<file path="config.mk">
export PLATFORM = asap7
export DESIGN_NAME = palindrome_stream_tx
export DESIGN_NICKNAME = d
export VERILOG_FILES = /design/src/rtl/palindrome_pkg.sv /design/src/rtl/tx_byte_buffer.sv /design/src/rtl/palindrome_stream_tx.sv
export SDC_FILE = /design/constraint.sdc
export NUM_CORES = 1
export LEC_CHECK = 0
export ABC_CLOCK_PERIOD_IN_PS = 1120
export BUFFER_PORTS_ARGS = -buffer_cell BUFx4_ASAP7_75t_R
export CAP_MARGIN = 25
export CORE_ASPECT_RATIO = 1.1
export CORE_UTILIZATION = 67
export CORNER = TC
export CTS_CLUSTER_DIAMETER = 15
export DETAILED_ROUTE_END_ITERATION = 8
export HOLD_SLACK_MARGIN = 12.0
export PLACE_DENSITY = 0.87
export SETUP_SLACK_MARGIN = 20.0
export SYNTH_ARGS = -nofsm -noshare
export SYNTH_HDL_FRONTEND = slang
export SYNTH_SLANG_ARGS = --single-unit
</file>
<file path="constraint.sdc">
# times in ps, capacitances in fF
create_clock -name clock -period 1120 [get_ports clock]
set_clock_uncertainty 20 [all_clocks]
set_input_delay 224 -clock clock [delete_from_list [all_inputs] [get_ports clock]]
set_output_delay 224 -clock clock [all_outputs]
set_load 3 [all_outputs]
</file>
<file path="src/rtl/palindrome_pkg.sv">
// palindrome_pkg
// Shared types and constants for the palindrome transmit block.
//   tx_state_e    : transmit FSM states (also exported on the debug port)
//   mirror_mode_e : how the buffered string is expanded before streaming
//   tx_result_t   : result bundle returned to the host after each string
//   to_mode()     : maps the raw 2-bit host mode field onto mirror_mode_e
package palindrome_pkg;

    localparam int BYTE_W      = 8;

    // Default geometry; the result struct is sized from these.
    localparam int DEF_MAX_LEN = 64;
    localparam int DEF_CNT_W   = 16;
    localparam int RES_LEN_W   = $clog2(2 * DEF_MAX_LEN) + 1;
    localparam int RES_CNT_W   = DEF_CNT_W;

    typedef enum logic [2:0] {
        IDLE     = 3'd0,
        LOAD     = 3'd1,
        SEND     = 3'd2,
        WAIT_RES = 3'd3,
        REPORT   = 3'd4
    } tx_state_e;

    typedef enum logic [1:0] {
        PLAIN = 2'd0,
        EVEN  = 2'd1,
        ODD   = 2'd2
    } mirror_mode_e;

    typedef struct packed {
        logic                 palin;
        logic                 ovfl;
        logic                 timeout;
        logic [RES_LEN_W-1:0] len;
        logic [RES_CNT_W-1:0] count;
    } tx_result_t;

    // Encoding 3 is unused by the host and behaves like PLAIN.
    function automatic mirror_mode_e to_mode(input logic [1:0] m);
        case (m)
            2'd1:    return EVEN;
            2'd2:    return ODD;
            default: return PLAIN;
        endcase
    endfunction

endpackage

</file>
<file path="src/rtl/tx_byte_buffer.sv">
// tx_byte_buffer
// DEPTH x 8 register array: one synchronous write port, one combinational
// read port, so the read data follows the read address in the same cycle.
// Contents are not reset; every location is written before it is read.
//   i_clk       : clock, rising edge
//   i_wr_en     : write strobe
//   i_wr_addr   : write address
//   i_wr_data   : write byte
//   i_rd_addr   : read address
//   o_rd_data   : byte at i_rd_addr
module tx_byte_buffer
    import palindrome_pkg::*;
#(
    parameter int DEPTH = 64,
    parameter int AW    = $clog2(DEPTH)
) (
    input  logic              i_clk,
    input  logic              i_wr_en,
    input  logic [AW-1:0]     i_wr_addr,
    input  logic [BYTE_W-1:0] i_wr_data,
    input  logic [AW-1:0]     i_rd_addr,
    output logic [BYTE_W-1:0] o_rd_data
);

    logic [BYTE_W-1:0] r_mem [DEPTH];

    always_ff @(posedge i_clk) begin
        if (i_wr_en) begin
            r_mem[i_wr_addr] <= i_wr_data;
        end
    end

    assign o_rd_data = r_mem[i_rd_addr];

endmodule

</file>
<file path="src/rtl/palindrome_stream_tx.sv">
// palindrome_stream_tx
// Buffers one host string, optionally mirrors it into a palindrome, streams
// it to the palindrome checker, waits for the verdict and reports it.
//   clock, resetN          : clock (rising edge), async active-low reset
//   wrData/wrVld/wrLast    : host write beat; wrLast marks the final byte
//   mirrorMode             : expansion mode, sampled with the wrLast beat
//   wrReady                : host may write (IDLE/LOAD)
//   dataIn/dataVld/ready   : byte stream to the checker
//   isTrue/dataOvfl/outVld : checker verdict
//   resVld                 : one-cycle result strobe
//   resPalin/resOvfl/resTimeout/resLen/resCount : result, held until next
//   dbgState               : current FSM state
//
// Checker handshake: a byte moves on a rising edge where dataVld=1 and
// ready=1. Once dataVld rises it stays high with dataIn stable until the
// byte moves; dataVld drops the cycle after the final byte moves, and that
// falling edge is the end-of-string marker for the checker.
module palindrome_stream_tx
    import palindrome_pkg::*;
#(
    parameter int MAX_LEN = DEF_MAX_LEN,
    parameter int TIMEOUT = 1024,
    parameter int CNT_W   = DEF_CNT_W
) (
    input  logic                       clock,
    input  logic                       resetN,
    input  logic [BYTE_W-1:0]          wrData,
    input  logic                       wrVld,
    input  logic                       wrLast,
    input  logic [1:0]                 mirrorMode,
    output logic                       wrReady,
    output logic [BYTE_W-1:0]          dataIn,
    output logic                       dataVld,
    input  logic                       ready,
    input  logic                       isTrue,
    input  logic                       dataOvfl,
    input  logic                       outVld,
    output logic                       resVld,
    output logic                       resPalin,
    output logic                       resOvfl,
    output logic                       resTimeout,
    output logic [$clog2(2*MAX_LEN):0] resLen,
    output logic [CNT_W-1:0]           resCount,
    output tx_state_e                  dbgState
);

    localparam int AW = $clog2(MAX_LEN);
    localparam int NW = AW + 1;
    localparam int LW = $clog2(2 * MAX_LEN) + 1;
    localparam int TW = $clog2(TIMEOUT + 1);

    localparam logic [AW-1:0] ONE_A = 1;
    localparam logic [NW-1:0] ONE_N = 1;
    localparam logic [LW-1:0] ONE_L = 1;
    localparam logic [TW-1:0] ONE_T = 1;

    tx_state_e         r_state;
    tx_state_e         w_next;
    logic              r_wr_ready;
    logic [NW-1:0]     r_n;          // bytes stored, saturates at MAX_LEN
    logic              r_load_ovfl;
    mirror_mode_e      r_mode;
    logic [LW-1:0]     r_total;      // beats to send for this string
    logic [LW-1:0]     r_sent;       // beats already transferred
    logic [AW-1:0]     r_rd_idx;
    logic              r_down;       // read index is walking back to 0
    logic [TW-1:0]     r_tmo;
    tx_result_t        r_res;

    logic              w_wr_fire;
    logic              w_wr_en;
    logic [NW-1:0]     w_n_after;
    logic [LW-1:0]     w_n_ext;
    logic [LW-1:0]     w_total;
    logic              w_tx_fire;
    logic              w_last_beat;
    logic              w_at_turn;
    logic              w_tmo_hit;
    logic              w_verdict;
    logic [CNT_W-1:0]  w_cnt_next;
    logic [BYTE_W-1:0] w_rd_data;

    tx_byte_buffer #(
        .DEPTH (MAX_LEN),
        .AW    (AW)
    ) u_buf (
        .i_clk     (clock),
        .i_wr_en   (w_wr_en),
        .i_wr_addr (r_n[AW-1:0]),
        .i_wr_data (wrData),
        .i_rd_addr (r_rd_idx),
        .o_rd_data (w_rd_data)
    );

    // r_wr_ready is only high in IDLE/LOAD, so this also gates by state.
    assign w_wr_fire   = wrVld & r_wr_ready;
    // Beats past MAX_LEN are accepted but not stored.
    assign w_wr_en     = w_wr_fire && (r_n < NW'(MAX_LEN));
    assign w_n_after   = w_wr_en ? (r_n + ONE_N) : r_n;
    assign w_tx_fire   = (r_state == SEND) && ready;
    assign w_last_beat = w_tx_fire && ((r_sent + ONE_L) == r_total);
    assign w_at_turn   = ({1'b0, r_rd_idx} == (r_n - ONE_N));
    assign w_tmo_hit   = (r_tmo == TW'(TIMEOUT));
    assign w_verdict   = (r_state == WAIT_RES) && (outVld || w_tmo_hit);
    assign w_cnt_next  = CNT_W'(r_res.count) + CNT_W'(1);

    // Beat count for the string being closed by the current wrLast beat.
    always_comb begin
        w_n_ext = LW'(w_n_after);
        case (to_mode(mirrorMode))
            EVEN:    w_total = w_n_ext << 1;
            ODD:     w_total = (w_n_ext << 1) - ONE_L;
            default: w_total = w_n_ext;
        endcase
    end

    always_comb begin
        w_next = r_state;
        case (r_state)
            IDLE, LOAD: begin
                if (w_wr_fire) begin
                    w_next = wrLast ? SEND : LOAD;
                end
            end
            SEND: begin
                if (w_last_beat) begin
                    w_next = WAIT_RES;
                end
            end
            WAIT_RES: begin
                if (outVld || w_tmo_hit) begin
                    w_next = REPORT;
                end
            end
            REPORT:  w_next = IDLE;
            default: w_next = IDLE;
        endcase
    end

    always_ff @(posedge clock or negedge resetN) begin
        if (!resetN) begin
            r_state     <= IDLE;
            r_wr_ready  <= 1'b0;
            r_n         <= '0;
            r_load_ovfl <= 1'b0;
            r_mode      <= PLAIN;
            r_total     <= '0;
            r_sent      <= '0;
            r_rd_idx    <= '0;
            r_down      <= 1'b0;
            r_tmo       <= '0;
            r_res       <= '0;
        end else begin
            r_state    <= w_next;
            r_wr_ready <= (w_next == IDLE) || (w_next == LOAD);
            case (r_state)
                IDLE, LOAD: begin
                    if (w_wr_fire) begin
                        r_n <= w_n_after;
                        if (!w_wr_en) begin
                            r_load_ovfl <= 1'b1;
                        end
                        if (wrLast) begin
                            r_mode   <= to_mode(mirrorMode);
                            r_total  <= w_total;
                            r_sent   <= '0;
                            r_rd_idx <= '0;
                            r_down   <= 1'b0;
                        end
                    end
                end
                SEND: begin
                    if (w_tx_fire) begin
                        r_sent <= r_sent + ONE_L;
                        if (w_last_beat) begin
                            r_tmo <= '0;
                        end else if (r_down) begin
                            r_rd_idx <= r_rd_idx - ONE_A;
                        end else if (w_at_turn) begin
                            // Even mirror repeats the centre byte, odd skips it.
                            r_down <= 1'b1;
                            if (r_mode == ODD) begin
                                r_rd_idx <= r_rd_idx - ONE_A;
                            end
                        end else begin
                            r_rd_idx <= r_rd_idx + ONE_A;
                        end
                    end
                end
                WAIT_RES: begin
                    r_tmo <= r_tmo + ONE_T;
                    if (w_verdict) begin
                        // A verdict arriving on the terminal count still wins.
                        r_res.palin   <= outVld & isTrue;
                        r_res.ovfl    <= (outVld & dataOvfl) | r_load_ovfl;
                        r_res.timeout <= ~outVld;
                        r_res.len     <= RES_LEN_W'(r_sent);
                        r_res.count   <= RES_CNT_W'(w_cnt_next);
                    end
                end
                REPORT: begin
                    r_n         <= '0;
                    r_load_ovfl <= 1'b0;
                end
                default: ;
            endcase
        end
    end

    assign wrReady    = r_wr_ready;
    assign dataVld    = (r_state == SEND);
    assign dataIn     = dataVld ? w_rd_data : '0;
    assign resVld     = (r_state == REPORT);
    assign resPalin   = r_res.palin;
    assign resOvfl    = r_res.ovfl;
    assign resTimeout = r_res.timeout;
    assign resLen     = LW'(r_res.len);
    assign resCount   = CNT_W'(r_res.count);
    assign dbgState   = r_state;

endmodule

</file>
<file path="asap7_excerpts/config.mk">
# Some lines of asap7/config.mk
# The design's config.mk overrides what is set with ?=.
export DONT_USE_CELLS          = *x1p*_ASAP7* *xp*_ASAP7*
export DONT_USE_CELLS          += SDF* ICG*
export MIN_ROUTING_LAYER       ?= M2
export MIN_CLK_ROUTING_LAYER   ?= M4
export MAX_ROUTING_LAYER       ?= M7
</file>
<file path="asap7_excerpts/tech.lef">
# Some lines of asap7/lef/asap7_tech_1x_201209.lef
LAYER M1
  TYPE ROUTING ;
  DIRECTION VERTICAL ;
  PITCH 0.036 ;
  WIDTH 0.018 ;
END M1
LAYER M2
  TYPE ROUTING ;
  DIRECTION HORIZONTAL ;
  WIDTH 0.018 ;
  PITCH 0.045 0.036 ;
END M2
LAYER M3
  TYPE ROUTING ;
  DIRECTION VERTICAL ;
  PITCH 0.036 ;
  WIDTH 0.018 ;
END M3
LAYER M4
  TYPE ROUTING ;
  DIRECTION HORIZONTAL ;
  PITCH 0.048 ;
  WIDTH 0.024 ;
END M4
LAYER M5
  TYPE ROUTING ;
  DIRECTION VERTICAL ;
  PITCH 0.048 ;
  WIDTH 0.024 ;
END M5
LAYER M6
  TYPE ROUTING ;
  DIRECTION HORIZONTAL ;
  PITCH 0.064 ;
  WIDTH 0.032 ;
END M6
LAYER M7
  TYPE ROUTING ;
  DIRECTION VERTICAL ;
  PITCH 0.064 ;
  WIDTH 0.032 ;
  TYPE ROUTING ;
  DIRECTION VERTICAL ;
END M7
# Some lines of asap7/lef/asap7sc7p5t_28_R_1x_220121a.lef
SITE asap7sc7p5t
  CLASS CORE ;
  SIZE 0.054 BY 0.270 ;
END asap7sc7p5t
</file>
<file path="asap7_excerpts/setRC.tcl">
# Some lines of asap7/setRC.tcl
# Resistance in kohm and capacitance in fF, per um of wire. Final timing uses extracted values instead.
set_layer_rc -layer M2 -resistance 4.62311E-02 -capacitance 1.84542E-01
set_layer_rc -layer M3 -resistance 3.63251E-02 -capacitance 1.53955E-01
set_layer_rc -layer M4 -resistance 2.03083E-02 -capacitance 1.89434E-01
set_layer_rc -layer M5 -resistance 1.93005E-02 -capacitance 1.71593E-01
set_layer_rc -layer M6 -resistance 1.18619E-02 -capacitance 1.76146E-01
set_layer_rc -layer M7 -resistance 1.25311E-02 -capacitance 1.47030E-01
set_wire_rc -signal -resistance 3.23151E-02 -capacitance 1.73323E-01
set_wire_rc -clock -resistance 5.13971E-02 -capacitance 1.44549E-01
</file>
<file path="asap7_excerpts/cells.lib">
/* Parts of the Liberty data used for synthesis and timing (excerpt, values as in the source).
   Cells: for some kinds of gate, the type with the most total area after synthesis. Some cells of
   the worst setup path after synthesis are included. Some of that path's arcs have their delay
   table, with only the index points near the path's slews and loads. The other tables are samples,
   cut to their first index points. All files have the units and conditions of the first. Everything
   else is left out. */
/* asap7/lib/NLDM/asap7sc7p5t_AO_RVT_TT_nldm_211120.lib.gz */
library (asap7sc7p5t_AO_RVT_TT_nldm_211120) {
  delay_model : table_lookup;
  capacitive_load_unit (1,ff);
  leakage_power_unit : "1pW";
  time_unit : "1ps";
  voltage_unit : "1V";
  nom_temperature : 25;
  nom_voltage : 0.7;
  operating_conditions (PVT_0P7V_25C) {
    process : 1;
    temperature : 25;
    voltage : 0.7;
  }
  power_lut_template (power_template_7x7_x1) {
    variable_1 : input_transition_time;
    variable_2 : total_output_net_capacitance;
  }
  cell (AO21x1_ASAP7_75t_R) {
    area : 0.08748;
    leakage_power () {
      value : 121.333;
    }
    pin (Y) {
      direction : output;
      function : "(A1 * A2) + (B)";
      internal_power () {
        related_pin : "B";
        when : "(!A1 * !A2)";
        rise_power (power_template_7x7_x1) {
          index_1 ("5, 10");
          index_2 ("0.72, 1.44");
          values ( \
            "0.101072, 0.105126", \
            "0.096912, 0.100737" \
          );
        }
      }
    }
    pin (A1) {
      direction : input;
      capacitance : 0.556025;
      rise_capacitance : 0.556025;
      fall_capacitance : 0.547479;
    }
    pin (A2) {
      direction : input;
      capacitance : 0.57002;
      rise_capacitance : 0.57002;
      fall_capacitance : 0.56961;
    }
    pin (B) {
      direction : input;
      capacitance : 0.570737;
      rise_capacitance : 0.56451;
      fall_capacitance : 0.570737;
    }
  }
}
/* asap7/lib/NLDM/asap7sc7p5t_INVBUF_RVT_TT_nldm_220122.lib.gz */
library (asap7sc7p5t_INVBUF_RVT_TT_nldm_211120) {
  lu_table_template (delay_template_7x7_x1) {
    variable_1 : input_net_transition;
    variable_2 : total_output_net_capacitance;
  }
  cell (BUFx2_ASAP7_75t_R) {
    area : 0.0729;
    leakage_power () {
      value : 136.426;
    }
    pin (Y) {
      direction : output;
      function : "A";
      timing () {
        related_pin : "A";
        timing_sense : positive_unate;
        timing_type : combinational;
        cell_rise (delay_template_7x7_x1) {
          index_1 ("10, 20");
          index_2 ("5.76, 11.52, 23.04");
          values ( \
            "28.3809, 39.8884, 62.7182", \
            "31.5351, 43.0399, 65.9169" \
          );
        }
      }
    }
    pin (A) {
      direction : input;
      capacitance : 0.534279;
      rise_capacitance : 0.534279;
      fall_capacitance : 0.53423;
    }
  }
  cell (INVx1_ASAP7_75t_R) {
    area : 0.04374;
    pin (Y) {
      direction : output;
      function : "!A";
      timing () {
        related_pin : "A";
        timing_sense : negative_unate;
        timing_type : combinational;
        cell_fall (delay_template_7x7_x1) {
          index_1 ("20, 40");
          index_2 ("2.88, 5.76, 11.52");
          values ( \
            "18.4017, 27.697, 46.399", \
            "24.5832, 35.049, 53.655" \
          );
        }
      }
    }
    pin (A) {
      direction : input;
      capacitance : 0.619928;
      rise_capacitance : 0.619928;
      fall_capacitance : 0.619647;
    }
  }
}
/* asap7/lib/NLDM/asap7sc7p5t_SEQ_RVT_TT_nldm_220123.lib */
library (asap7sc7p5t_SEQ_RVT_TT_nldm_220123) {
  lu_table_template (delay_template_7x7) {
    variable_1 : input_net_transition;
    variable_2 : total_output_net_capacitance;
  }
  power_lut_template (passive_power_template_7x1) {
    variable_1 : input_transition_time;
  }
  cell (DFFASRHQNx1_ASAP7_75t_R) {
    area : 0.37908;
    pin (QN) {
      direction : output;
      function : "IQN";
      timing () {
        related_pin : "CLK";
        timing_sense : non_unate;
        timing_type : rising_edge;
        cell_rise (delay_template_7x7) {
          index_1 ("5, 10");
          index_2 ("0.72, 1.44");
          values ( \
            "51.286, 56.4726", \
            "53.0107, 58.1956" \
          );
        }
      }
    }
    pin (CLK) {
      direction : input;
      capacitance : 0.462899;
      rise_capacitance : 0.462899;
      fall_capacitance : 0.461096;
    }
    pin (D) {
      direction : input;
      capacitance : 0.561679;
      rise_capacitance : 0.561679;
      fall_capacitance : 0.558755;
    }
    pin (RESETN) {
      direction : input;
      capacitance : 0.73979;
      rise_capacitance : 0.73979;
      fall_capacitance : 0.737324;
    }
    pin (SETN) {
      direction : input;
      capacitance : 1.07945;
      rise_capacitance : 1.07724;
      fall_capacitance : 1.07945;
    }
    ff (IQN,IQNN) {
      clear : "!SETN";
      clocked_on : "CLK";
      next_state : "!D";
      preset : "!RESETN";
    }
  }
  cell (DFFHQNx1_ASAP7_75t_R) {
    area : 0.2916;
    leakage_power () {
      value : 229.737;
    }
    pin (QN) {
      direction : output;
      function : "IQN";
    }
    pin (CLK) {
      direction : input;
      capacitance : 0.474736;
      rise_capacitance : 0.474467;
      fall_capacitance : 0.474736;
      internal_power () {
        when : "(!D * !QN)";
        fall_power (passive_power_template_7x1) {
          index_1 ("5, 10");
          values ( \
            "0.573837, 0.570405" \
          );
        }
      }
    }
    pin (D) {
      direction : input;
      capacitance : 0.558822;
      rise_capacitance : 0.558822;
      fall_capacitance : 0.555706;
    }
    ff (IQN,IQNN) {
      clocked_on : "CLK";
      next_state : "!D";
    }
  }
}
/* asap7/lib/NLDM/asap7sc7p5t_SIMPLE_RVT_TT_nldm_211120.lib.gz */
library (asap7sc7p5t_SIMPLE_RVT_TT_nldm_211120) {
  lu_table_template (delay_template_7x7_x1) {
    variable_1 : input_net_transition;
    variable_2 : total_output_net_capacitance;
  }
  cell (AND2x2_ASAP7_75t_R) {
    area : 0.08748;
    leakage_power () {
      value : 149.786;
    }
    pin (Y) {
      direction : output;
      function : "(A * B)";
      timing () {
        related_pin : "A";
        timing_sense : positive_unate;
        timing_type : combinational;
        cell_fall (delay_template_7x7_x1) {
          index_1 ("10, 20, 40");
          index_2 ("2.88, 5.76");
          values ( \
            "24.9537, 30.1952", \
            "28.5315, 33.8085", \
            "35.2617, 40.5906" \
          );
        }
      }
    }
    pin (A) {
      direction : input;
      capacitance : 0.483326;
      rise_capacitance : 0.483326;
      fall_capacitance : 0.470103;
    }
    pin (B) {
      direction : input;
      capacitance : 0.526322;
      rise_capacitance : 0.526025;
      fall_capacitance : 0.526322;
    }
  }
  cell (NOR2x1_ASAP7_75t_R) {
    area : 0.08748;
    leakage_power () {
      value : 82.0628;
    }
    pin (Y) {
      direction : output;
      function : "(!A * !B)";
    }
    pin (A) {
      direction : input;
      capacitance : 1.00136;
      rise_capacitance : 0.963743;
      fall_capacitance : 1.00136;
    }
    pin (B) {
      direction : input;
      capacitance : 1.01718;
      rise_capacitance : 1.01718;
      fall_capacitance : 1.01471;
    }
  }
}
</file>
After elaboration in Yosys (flattened, before gate mapping)
Memories as Yosys holds them, arrays and structs flattened.
Index checks and enable logic that the tools add are counted.
{"block": "classes", "n_addsub": 8, "n_lt_le_gt_ge": 1, "n_eq_ne": 20, "muxes": 38, "bitwise_logic": 5, "n_reduce_logical": 20}
{"op": "2-to-1 mux 6 bit", "count": 7}
{"op": "2-to-1 mux 8 bit", "count": 4}
{"op": "one-hot mux 8 bit (2 select lines)", "count": 2}
{"op": "2-to-1 mux 11 bit", "count": 2}
{"op": "one-hot mux 11 bit (2 select lines)", "count": 1}
{"op": "adder 16 x 1 -> 16 bit, second input constant", "count": 1}
{"op": "2-to-1 mux 7 bit", "count": 2}
{"op": "one-hot mux 7 bit (2 select lines)", "count": 1}
{"op": "one-hot mux 6 bit (2 select lines)", "count": 1}
{"op": "adder 11 x 1 -> 11 bit, second input constant", "count": 1}
{"op": "== test 11 bit, second input constant", "count": 1}
{"op": "2-to-1 mux 1 bit", "count": 10}
{"op": "2-to-1 mux 3 bit", "count": 3}
{"op": "one-hot mux 3 bit (3 select lines)", "count": 1}
{"op": "AND reduction 3 bit", "count": 3}
{"op": "adder 8 x 1 -> 8 bit, second input constant", "count": 1}
{"op": "== test 8 bit", "count": 1}
{"op": "!= test 2 bit, second input constant", "count": 4}
{"op": "subtractor 8 x 1 -> 8 bit, second input constant", "count": 1}
{"op": "adder 7 x 1 -> 7 bit, second input constant", "count": 1}
{"op": "== test 6 x 7 -> 1 bit", "count": 1}
{"op": "< comparator 7 bit, second input constant", "count": 1}
{"op": "subtractor 7 x 1 -> 7 bit, second input constant", "count": 1}
{"op": "adder 6 x 1 -> 6 bit, second input constant", "count": 1}
{"op": "other kinds (23)", "count": 40}
{"block": "word_totals", "register_bits": 75, "ramBits": 512, "in_bits": 18, "output_inout_bits": 41, "word_cells": 108, "memories": 1}
{"name": "u_buf.r_mem", "words": 64, "width": 8, "rd": 1, "rd_ports_with_merged_regs": 0, "wr": 1, "line": "tx_byte_buffer.sv:25", "text": "logic [BYTE_W-1:0] r_mem [DEPTH];"}

Depth between registers and ports, before layout
{"block": "depth", "word_depth": 7, "ltp_mapped": 11, "depth_no_buf": 9}

By module
A second synthesis with hierarchy kept.
{"block": "hier_totals", "cells_unflattened": 3253, "hier_area_um2": 414.553}
{"module": "tx_byte_buffer", "n_inst": 1, "cells_each": 2745, "area_per_inst_um2": 344.321, "seq_area_each_um2": 149.299}
{"module": "palindrome_stream_tx", "n_inst": 1, "cells_each": 508, "area_per_inst_um2": 70.232, "seq_area_each_um2": 28.431}

Worst setup path after synthesis
Ideal clock, no wire load.
{"block": "synth_timing", "kind": "flip-flop to output port", "from": "register r_rd_idx[0]", "to": "output port dataIn[0]", "t_arrival_ps": 354.0, "t_required_ps": 876.0, "path_slack_ps": 522.0, "path_stages_with_launch": 11, "n_path_buf": 2, "path_cell_list": "DFFASRHQNx1 > BUFx2 > INVx1 > AND2x2 > BUFx2 > AO221x1 > AO221x1 > OA211x2 > OR3x1 > OA211x2 > NOR3x1"}
{"block": "synth_via", "elab_chain_cells": 2}
{"item": "start: declaration", "line": "palindrome_stream_tx.sv:65", "text": "logic [AW-1:0] r_rd_idx;"}
{"item": "start signal: assignment", "line": "palindrome_stream_tx.sv:178", "text": "r_rd_idx <= r_rd_idx - ONE_A;"}
{"item": "start signal: assignment", "line": "palindrome_stream_tx.sv:183", "text": "r_rd_idx <= r_rd_idx - ONE_A;"}
{"item": "start signal: assignment", "line": "palindrome_stream_tx.sv:186", "text": "r_rd_idx <= r_rd_idx + ONE_A;"}
{"item": "memory read (64 x 8 bit)"}
{"item": "2-to-1 mux 8 bit", "line": "palindrome_stream_tx.sv:212", "text": "assign dataIn = dataVld ? w_rd_data : '0;"}
{"item": "end: declaration", "line": "palindrome_stream_tx.sv:32", "text": "output logic [BYTE_W-1:0] dataIn,"}
No other way between the ends.

Final worst setup path
{"block": "layout_timing", "from": "register r_rd_idx[0]", "to": "output port dataIn[6]"}
The elaborated chain is that of the path after synthesis.

Cells and area after synthesis, for the excerpt's cell types
{"cell_type": "DFFHQNx1", "count": 512, "total_area_um2": 149.299}
{"cell_type": "AO21x1", "count": 646, "total_area_um2": 56.512}
{"cell_type": "NOR2x1", "count": 497, "total_area_um2": 43.478}
{"cell_type": "DFFASRHQNx1", "count": 75, "total_area_um2": 28.431}
{"cell_type": "BUFx2", "count": 264, "total_area_um2": 19.246}
{"cell_type": "AND2x2", "count": 115, "total_area_um2": 10.060}
{"cell_type": "INVx1", "count": 68, "total_area_um2": 2.974}
{"cell_type": "types not in the excerpt (33)", "count": 711, "total_area_um2": 81.604}
{"cell_type": "total", "count": 2888, "total_area_um2": 391.604}

Worst setup path after synthesis, arc by arc
Ideal clock, no wire load.
{"block": "synth_path_start", "kind": "flip-flop to output port", "launch_clk_at_ps": 0.0}
{"cell_type": "DFFASRHQNx1", "arc": "CLK->QN", "edge_in_out": "rise->rise", "input_transition_ps": 0.0, "output_load_fF": 0.53, "arc_delay_ps": 48.2}
{"cell_type": "BUFx2", "arc": "A->Y", "edge_in_out": "rise->rise", "input_transition_ps": 17.2, "output_load_fF": 6.04, "arc_delay_ps": 31.2}
{"cell_type": "INVx1", "arc": "A->Y", "edge_in_out": "rise->fall", "input_transition_ps": 30.1, "output_load_fF": 3.94, "arc_delay_ps": 25.2}
{"cell_type": "AND2x2", "arc": "A->Y", "edge_in_out": "fall->fall", "input_transition_ps": 31.8, "output_load_fF": 5.24, "arc_delay_ps": 36.9}
{"cell_type": "BUFx2", "arc": "A->Y", "edge_in_out": "fall->fall", "input_transition_ps": 22.6, "output_load_fF": 5.18, "arc_delay_ps": 31.8}
{"cell_type": "AO221x1", "arc": "B1->Y", "edge_in_out": "fall->fall", "input_transition_ps": 21.9, "output_load_fF": 0.48, "arc_delay_ps": 30.2}
{"cell_type": "AO221x1", "arc": "C->Y", "edge_in_out": "fall->fall", "input_transition_ps": 10.7, "output_load_fF": 0.39, "arc_delay_ps": 29.1}
{"cell_type": "OA211x2", "arc": "B->Y", "edge_in_out": "fall->fall", "input_transition_ps": 10.1, "output_load_fF": 0.55, "arc_delay_ps": 34.4}
{"cell_type": "OR3x1", "arc": "B->Y", "edge_in_out": "fall->fall", "input_transition_ps": 12.5, "output_load_fF": 0.39, "arc_delay_ps": 27.5}
{"cell_type": "OA211x2", "arc": "B->Y", "edge_in_out": "fall->fall", "input_transition_ps": 9.9, "output_load_fF": 1.28, "arc_delay_ps": 36.3}
{"cell_type": "NOR3x1", "arc": "B->Y", "edge_in_out": "fall->rise", "input_transition_ps": 15.0, "output_load_fF": 3.00, "arc_delay_ps": 23.3}
{"block": "synth_capture", "t_arrival_ps": 354.0, "t_required_ps": 876.0, "path_slack_ps": 522.0}

==> summary.txt <==
GRT
  – Largest net degree at the start of global routing: 96
  – Vias in the first global route: ~24k
  – Overflow after GRT: 0
  – Total track usage: about 15%
  – First-pass GRT wire length: between 10000 and 15000 um

Logic synthesis
  – Synth top cells by count: AO21x1, DFFHQNx1, NOR2x1, BUFx2, AO221x1
  – Dominant cell by count in the synthesized netlist: AO21x1
  – Ys async rst share: 12.8%
  – Post-synth top flop: DFFHQNx1
  – Yosys warns: 1
  – Synth top area cells: DFFHQNx1, AO21x1, NOR2x1, DFFASRHQNx1, AO221x1
  – Post-synthesis cell count: 2888
  – Seq/Total Area, Yosys: a little under half
  – Flops & latches, synth: 587
  – Synthesized area: roughly 400 um^2
  – Synth cell types: 40
  – Leading area contributor after synthesis: DFFHQNx1
  – Synth top area share: between 30% and 40%
  – Mean Syn Cell Area: between 0.1 and 0.15 um^2

CTS
  – H-tree depth: 1
  – CTS-repair resized insts: 0
  – Post-CTS Setup Bufs: 0
  – Clk sinks: about 590
  – Post-CTS Hold Fix Bufs: 0
  – Clock latency on the worst-skew pair: about 110 ps
  – CTS tree: built
  – Clock transition at path regs: between 20 and 25 ps
  – Total CTS buffers: 30
  – Clock Tree Buf Depth: 3
  – Root Buffer Master: BUFx8

Place
  – Dpl cell area: approximately 390 um^2
  – Port buffer count: slightly below 60
  – GPL Wtd Cong: 0.597
  – DPL Wire Length: roughly 5200 um

Layout
  – Ratio of cells with drive above 1 in the final layout: 17.6%
  – Post-layout util: a little over two thirds
  – Synthesis-to-finish area growth: 2.34%
  – Antenna Cells: 0
  – Final instance area: 401 um^2
  – Final net count: between 2k and 3k

Outcome
  – Status: finished, final reports clean

Timing
  – Fin crit share: 82.5%
  – Slew HR: 16.0%
  – Achievable Freq: approximately 1.1 GHz
  – Fin Setup TNS: 0 ps
  – Worst Tran Pin Value: 269 ps
  – Slew Limit Fails: 0
  – Endpoints failing hold: 0
  – Setup repair after global routing missed its margin: false
  – Worst Hold Slack: 37.6 ps
  – Min cycle time layout: between 900 and 1000 ps
  – Final setup violation count: 0

Detailed routing
  – DRT iter0 DRCs: ~880
  – Final WL: approximately 8500 um
  – Drt first pass iters: 5
  – DR vias/cell: roughly 8.9
  – M4 WL post-DR: about 1100 um
  – DRT M2 WL: roughly 2700 um
  – Routed len/inst: approximately 2.8 um
  – Final ANT Viol Nets: 0
  – DR WL M3: approximately 4400 um
  – Drc violations: 0
  – Vias after detailed routing: 26.6k

Worst setup path
  – Crit-path max FO: 53
  – CP required: 876 ps
  – CP arrival: 680 ps
  – Cell Chain, Critical Path: INVx1 -> AND2x2 -> BUFx6f -> AO221x1 -> AO221x1 -> OA211x2 -> OR3x1 -> OA211x2 -> NOR3x1 -> BUFx4
  – Slowest library cell on the worst path: DFFASRHQNx1
  – Crit path max-delay family: compound AO/OA/AOI/OAI gates
  – Worst setup SP type: flop
  – Reg-to-reg slack, setup: 544 ps
  – Slowest stage delay, CP: between 100 and 150 ps
  – Critical path type: flop to output pin
  – Nature of the critical path endpoint: output pin
  – CP bufs+invs: 3

Die
  – Die height: roughly 27 um
  – Die width: around 25 um
  – Die area: 685 um^2
  – I/O pins: between 50 and 60
  – Core area: ~580 um^2
  – Initial core utilization: about two thirds
  – FP Rows: slightly above 90

Run
  – MaxCap Viol Count: 0

Hold path
  – Min-delay worst type: flop to flop

Power and ir drop
  – P_leak: 344 nW
  – Power Total: around 0.0020 W
  – Maximum vdd drop: about 2000 uV
  – Pwr/cell area: approximately 4900 nW/um^2
==> final timing paths <==
kind	from	to	depth (start not counted)
worst max-delay path	r_rd_idx[0]$_DFFE_PN0P_	dataIn[6]	10
worst min-delay path	resOvfl$_DFFE_PN0P_	resOvfl$_DFFE_PN0P_	1
worst max register to register	r_rd_idx[4]$_DFFE_PN0P_	r_rd_idx[5]$_DFFE_PN0P_	8
worst min register to register	resOvfl$_DFFE_PN0P_	resOvfl$_DFFE_PN0P_	1
max in group asynchronous	resetN	resCount[12]$_DFFE_PN0P_	1
min in group asynchronous	resetN	resLen[1]$_DFFE_PN0P_	1
==> cells by family after synthesis <==
family / Yosys count / synth area share, %
buffers and inverters: 343 / 5.90
and+or+nand+nor: 900 / 20.6
xor gates and xnor gates: 38 / 1.56
AOI/OAI and AO/OA: 1018 / 26.5
other: 1 / 0.0112
adders and majority gates: 1 / 0.0335
DFF: 587 / 45.4
==> where the power goes <==
group	total, W	switching, W	internal (W)
registers	0.000818	0.0000748	0.000743
logic	0.000702	0.000356	0.000345
clock network	0.000452	0.000217	0.000235
total	0.00197	0.000648	0.00132
==> placed cells by master, fill, tap and decap left out, types with 4 or more instances in the layout <==
cell         synthesis  final
INVx3                2      4
NAND2x1             66     66
BUFx16f              0     27
OR4x1                8      8
TIEHIx1              1     75
OA21x2              81     81
NOR3x1               8      8
BUFx4                0     58
NAND3x1              4      4
AND4x1              11     11
BUFx4f               1      5
AND3x1              74     74
OAI21x1             18     18
INVx2                2      4
AND5x1               5      5
OR3x1               53     53
NOR2x1             497    497
DFFHQNx1           512    512
DFFASRHQNx1         75     75
XNOR2x2             31     31
AND2x2             115    115
OA211x2             78     78
AO21x1             646    646
OR5x1                6      6
AO221x1            167    167
AOI21x1              9      9
BUFx3                6     11
BUFx10               0      4
XOR2x2               5      5
INVx1               68     66
AO32x1               8      8
OR2x2               51     51
==> per-layer routing <==
layer | GRT usage (%) | share of wire, % | up-vias
M7 | 0.00823 | 0 | -
M6 | 0.00920 | 0 | 0
M5 | 2.47 | 2.5 | 0
M4 | 2.81 | 14 | 176
M3 | 31.9 | 52 | 2194
M2 | 33.3 | 32 | 14483
M1 | - | - | 9741
==> stage by stage <==
step	std cells	worst slack [ps]
3_5_place_dp	2947	322
2_1_floorplan	2962	522
5_1_grt	3001	185
3_3_place_gp	2947	324
6_report	3001	196
4_1_cts	3001	210
==> final cells by class <==
class / instances / area [um^2]
Sequential cell: 587 / 178
Timing Repair Buffer: 70 / 7.09
Clock buffer: 47 / 12.3
Tie cell: 75 / 3.28
Clock inverter: 7 / 0.948
Inverter: 72 / 3.27
Tap cell: 186 / 5.42
Multi-Input combinational cell: 1957 / 191
Fill cell: 2655 / 177
==> worst register-to-register path: cells and delay by family, from the launching register on <==
| kind | cells | stage delay, ps |
|---|---|---|
| flops | 1 | 132 |
| buf+inv | 1 | 126 |
| simple gates | 3 | 131 |
| compound gates | 4 | 146 |
==> state kept, by name (all words and copies together), names as in the netlist <==
name and cells:
u_buf.r_mem 512, r_down 1, dbgState 3, r_tmo 11, r_mode 2, resCount 16, r_total 8, wrReady 1
r_n 7, r_load_ovfl 1, resPalin 1, resLen 8, resTimeout 1, r_sent 8, r_rd_idx 6, resOvfl 1
(Power assumes the default switching activity.)
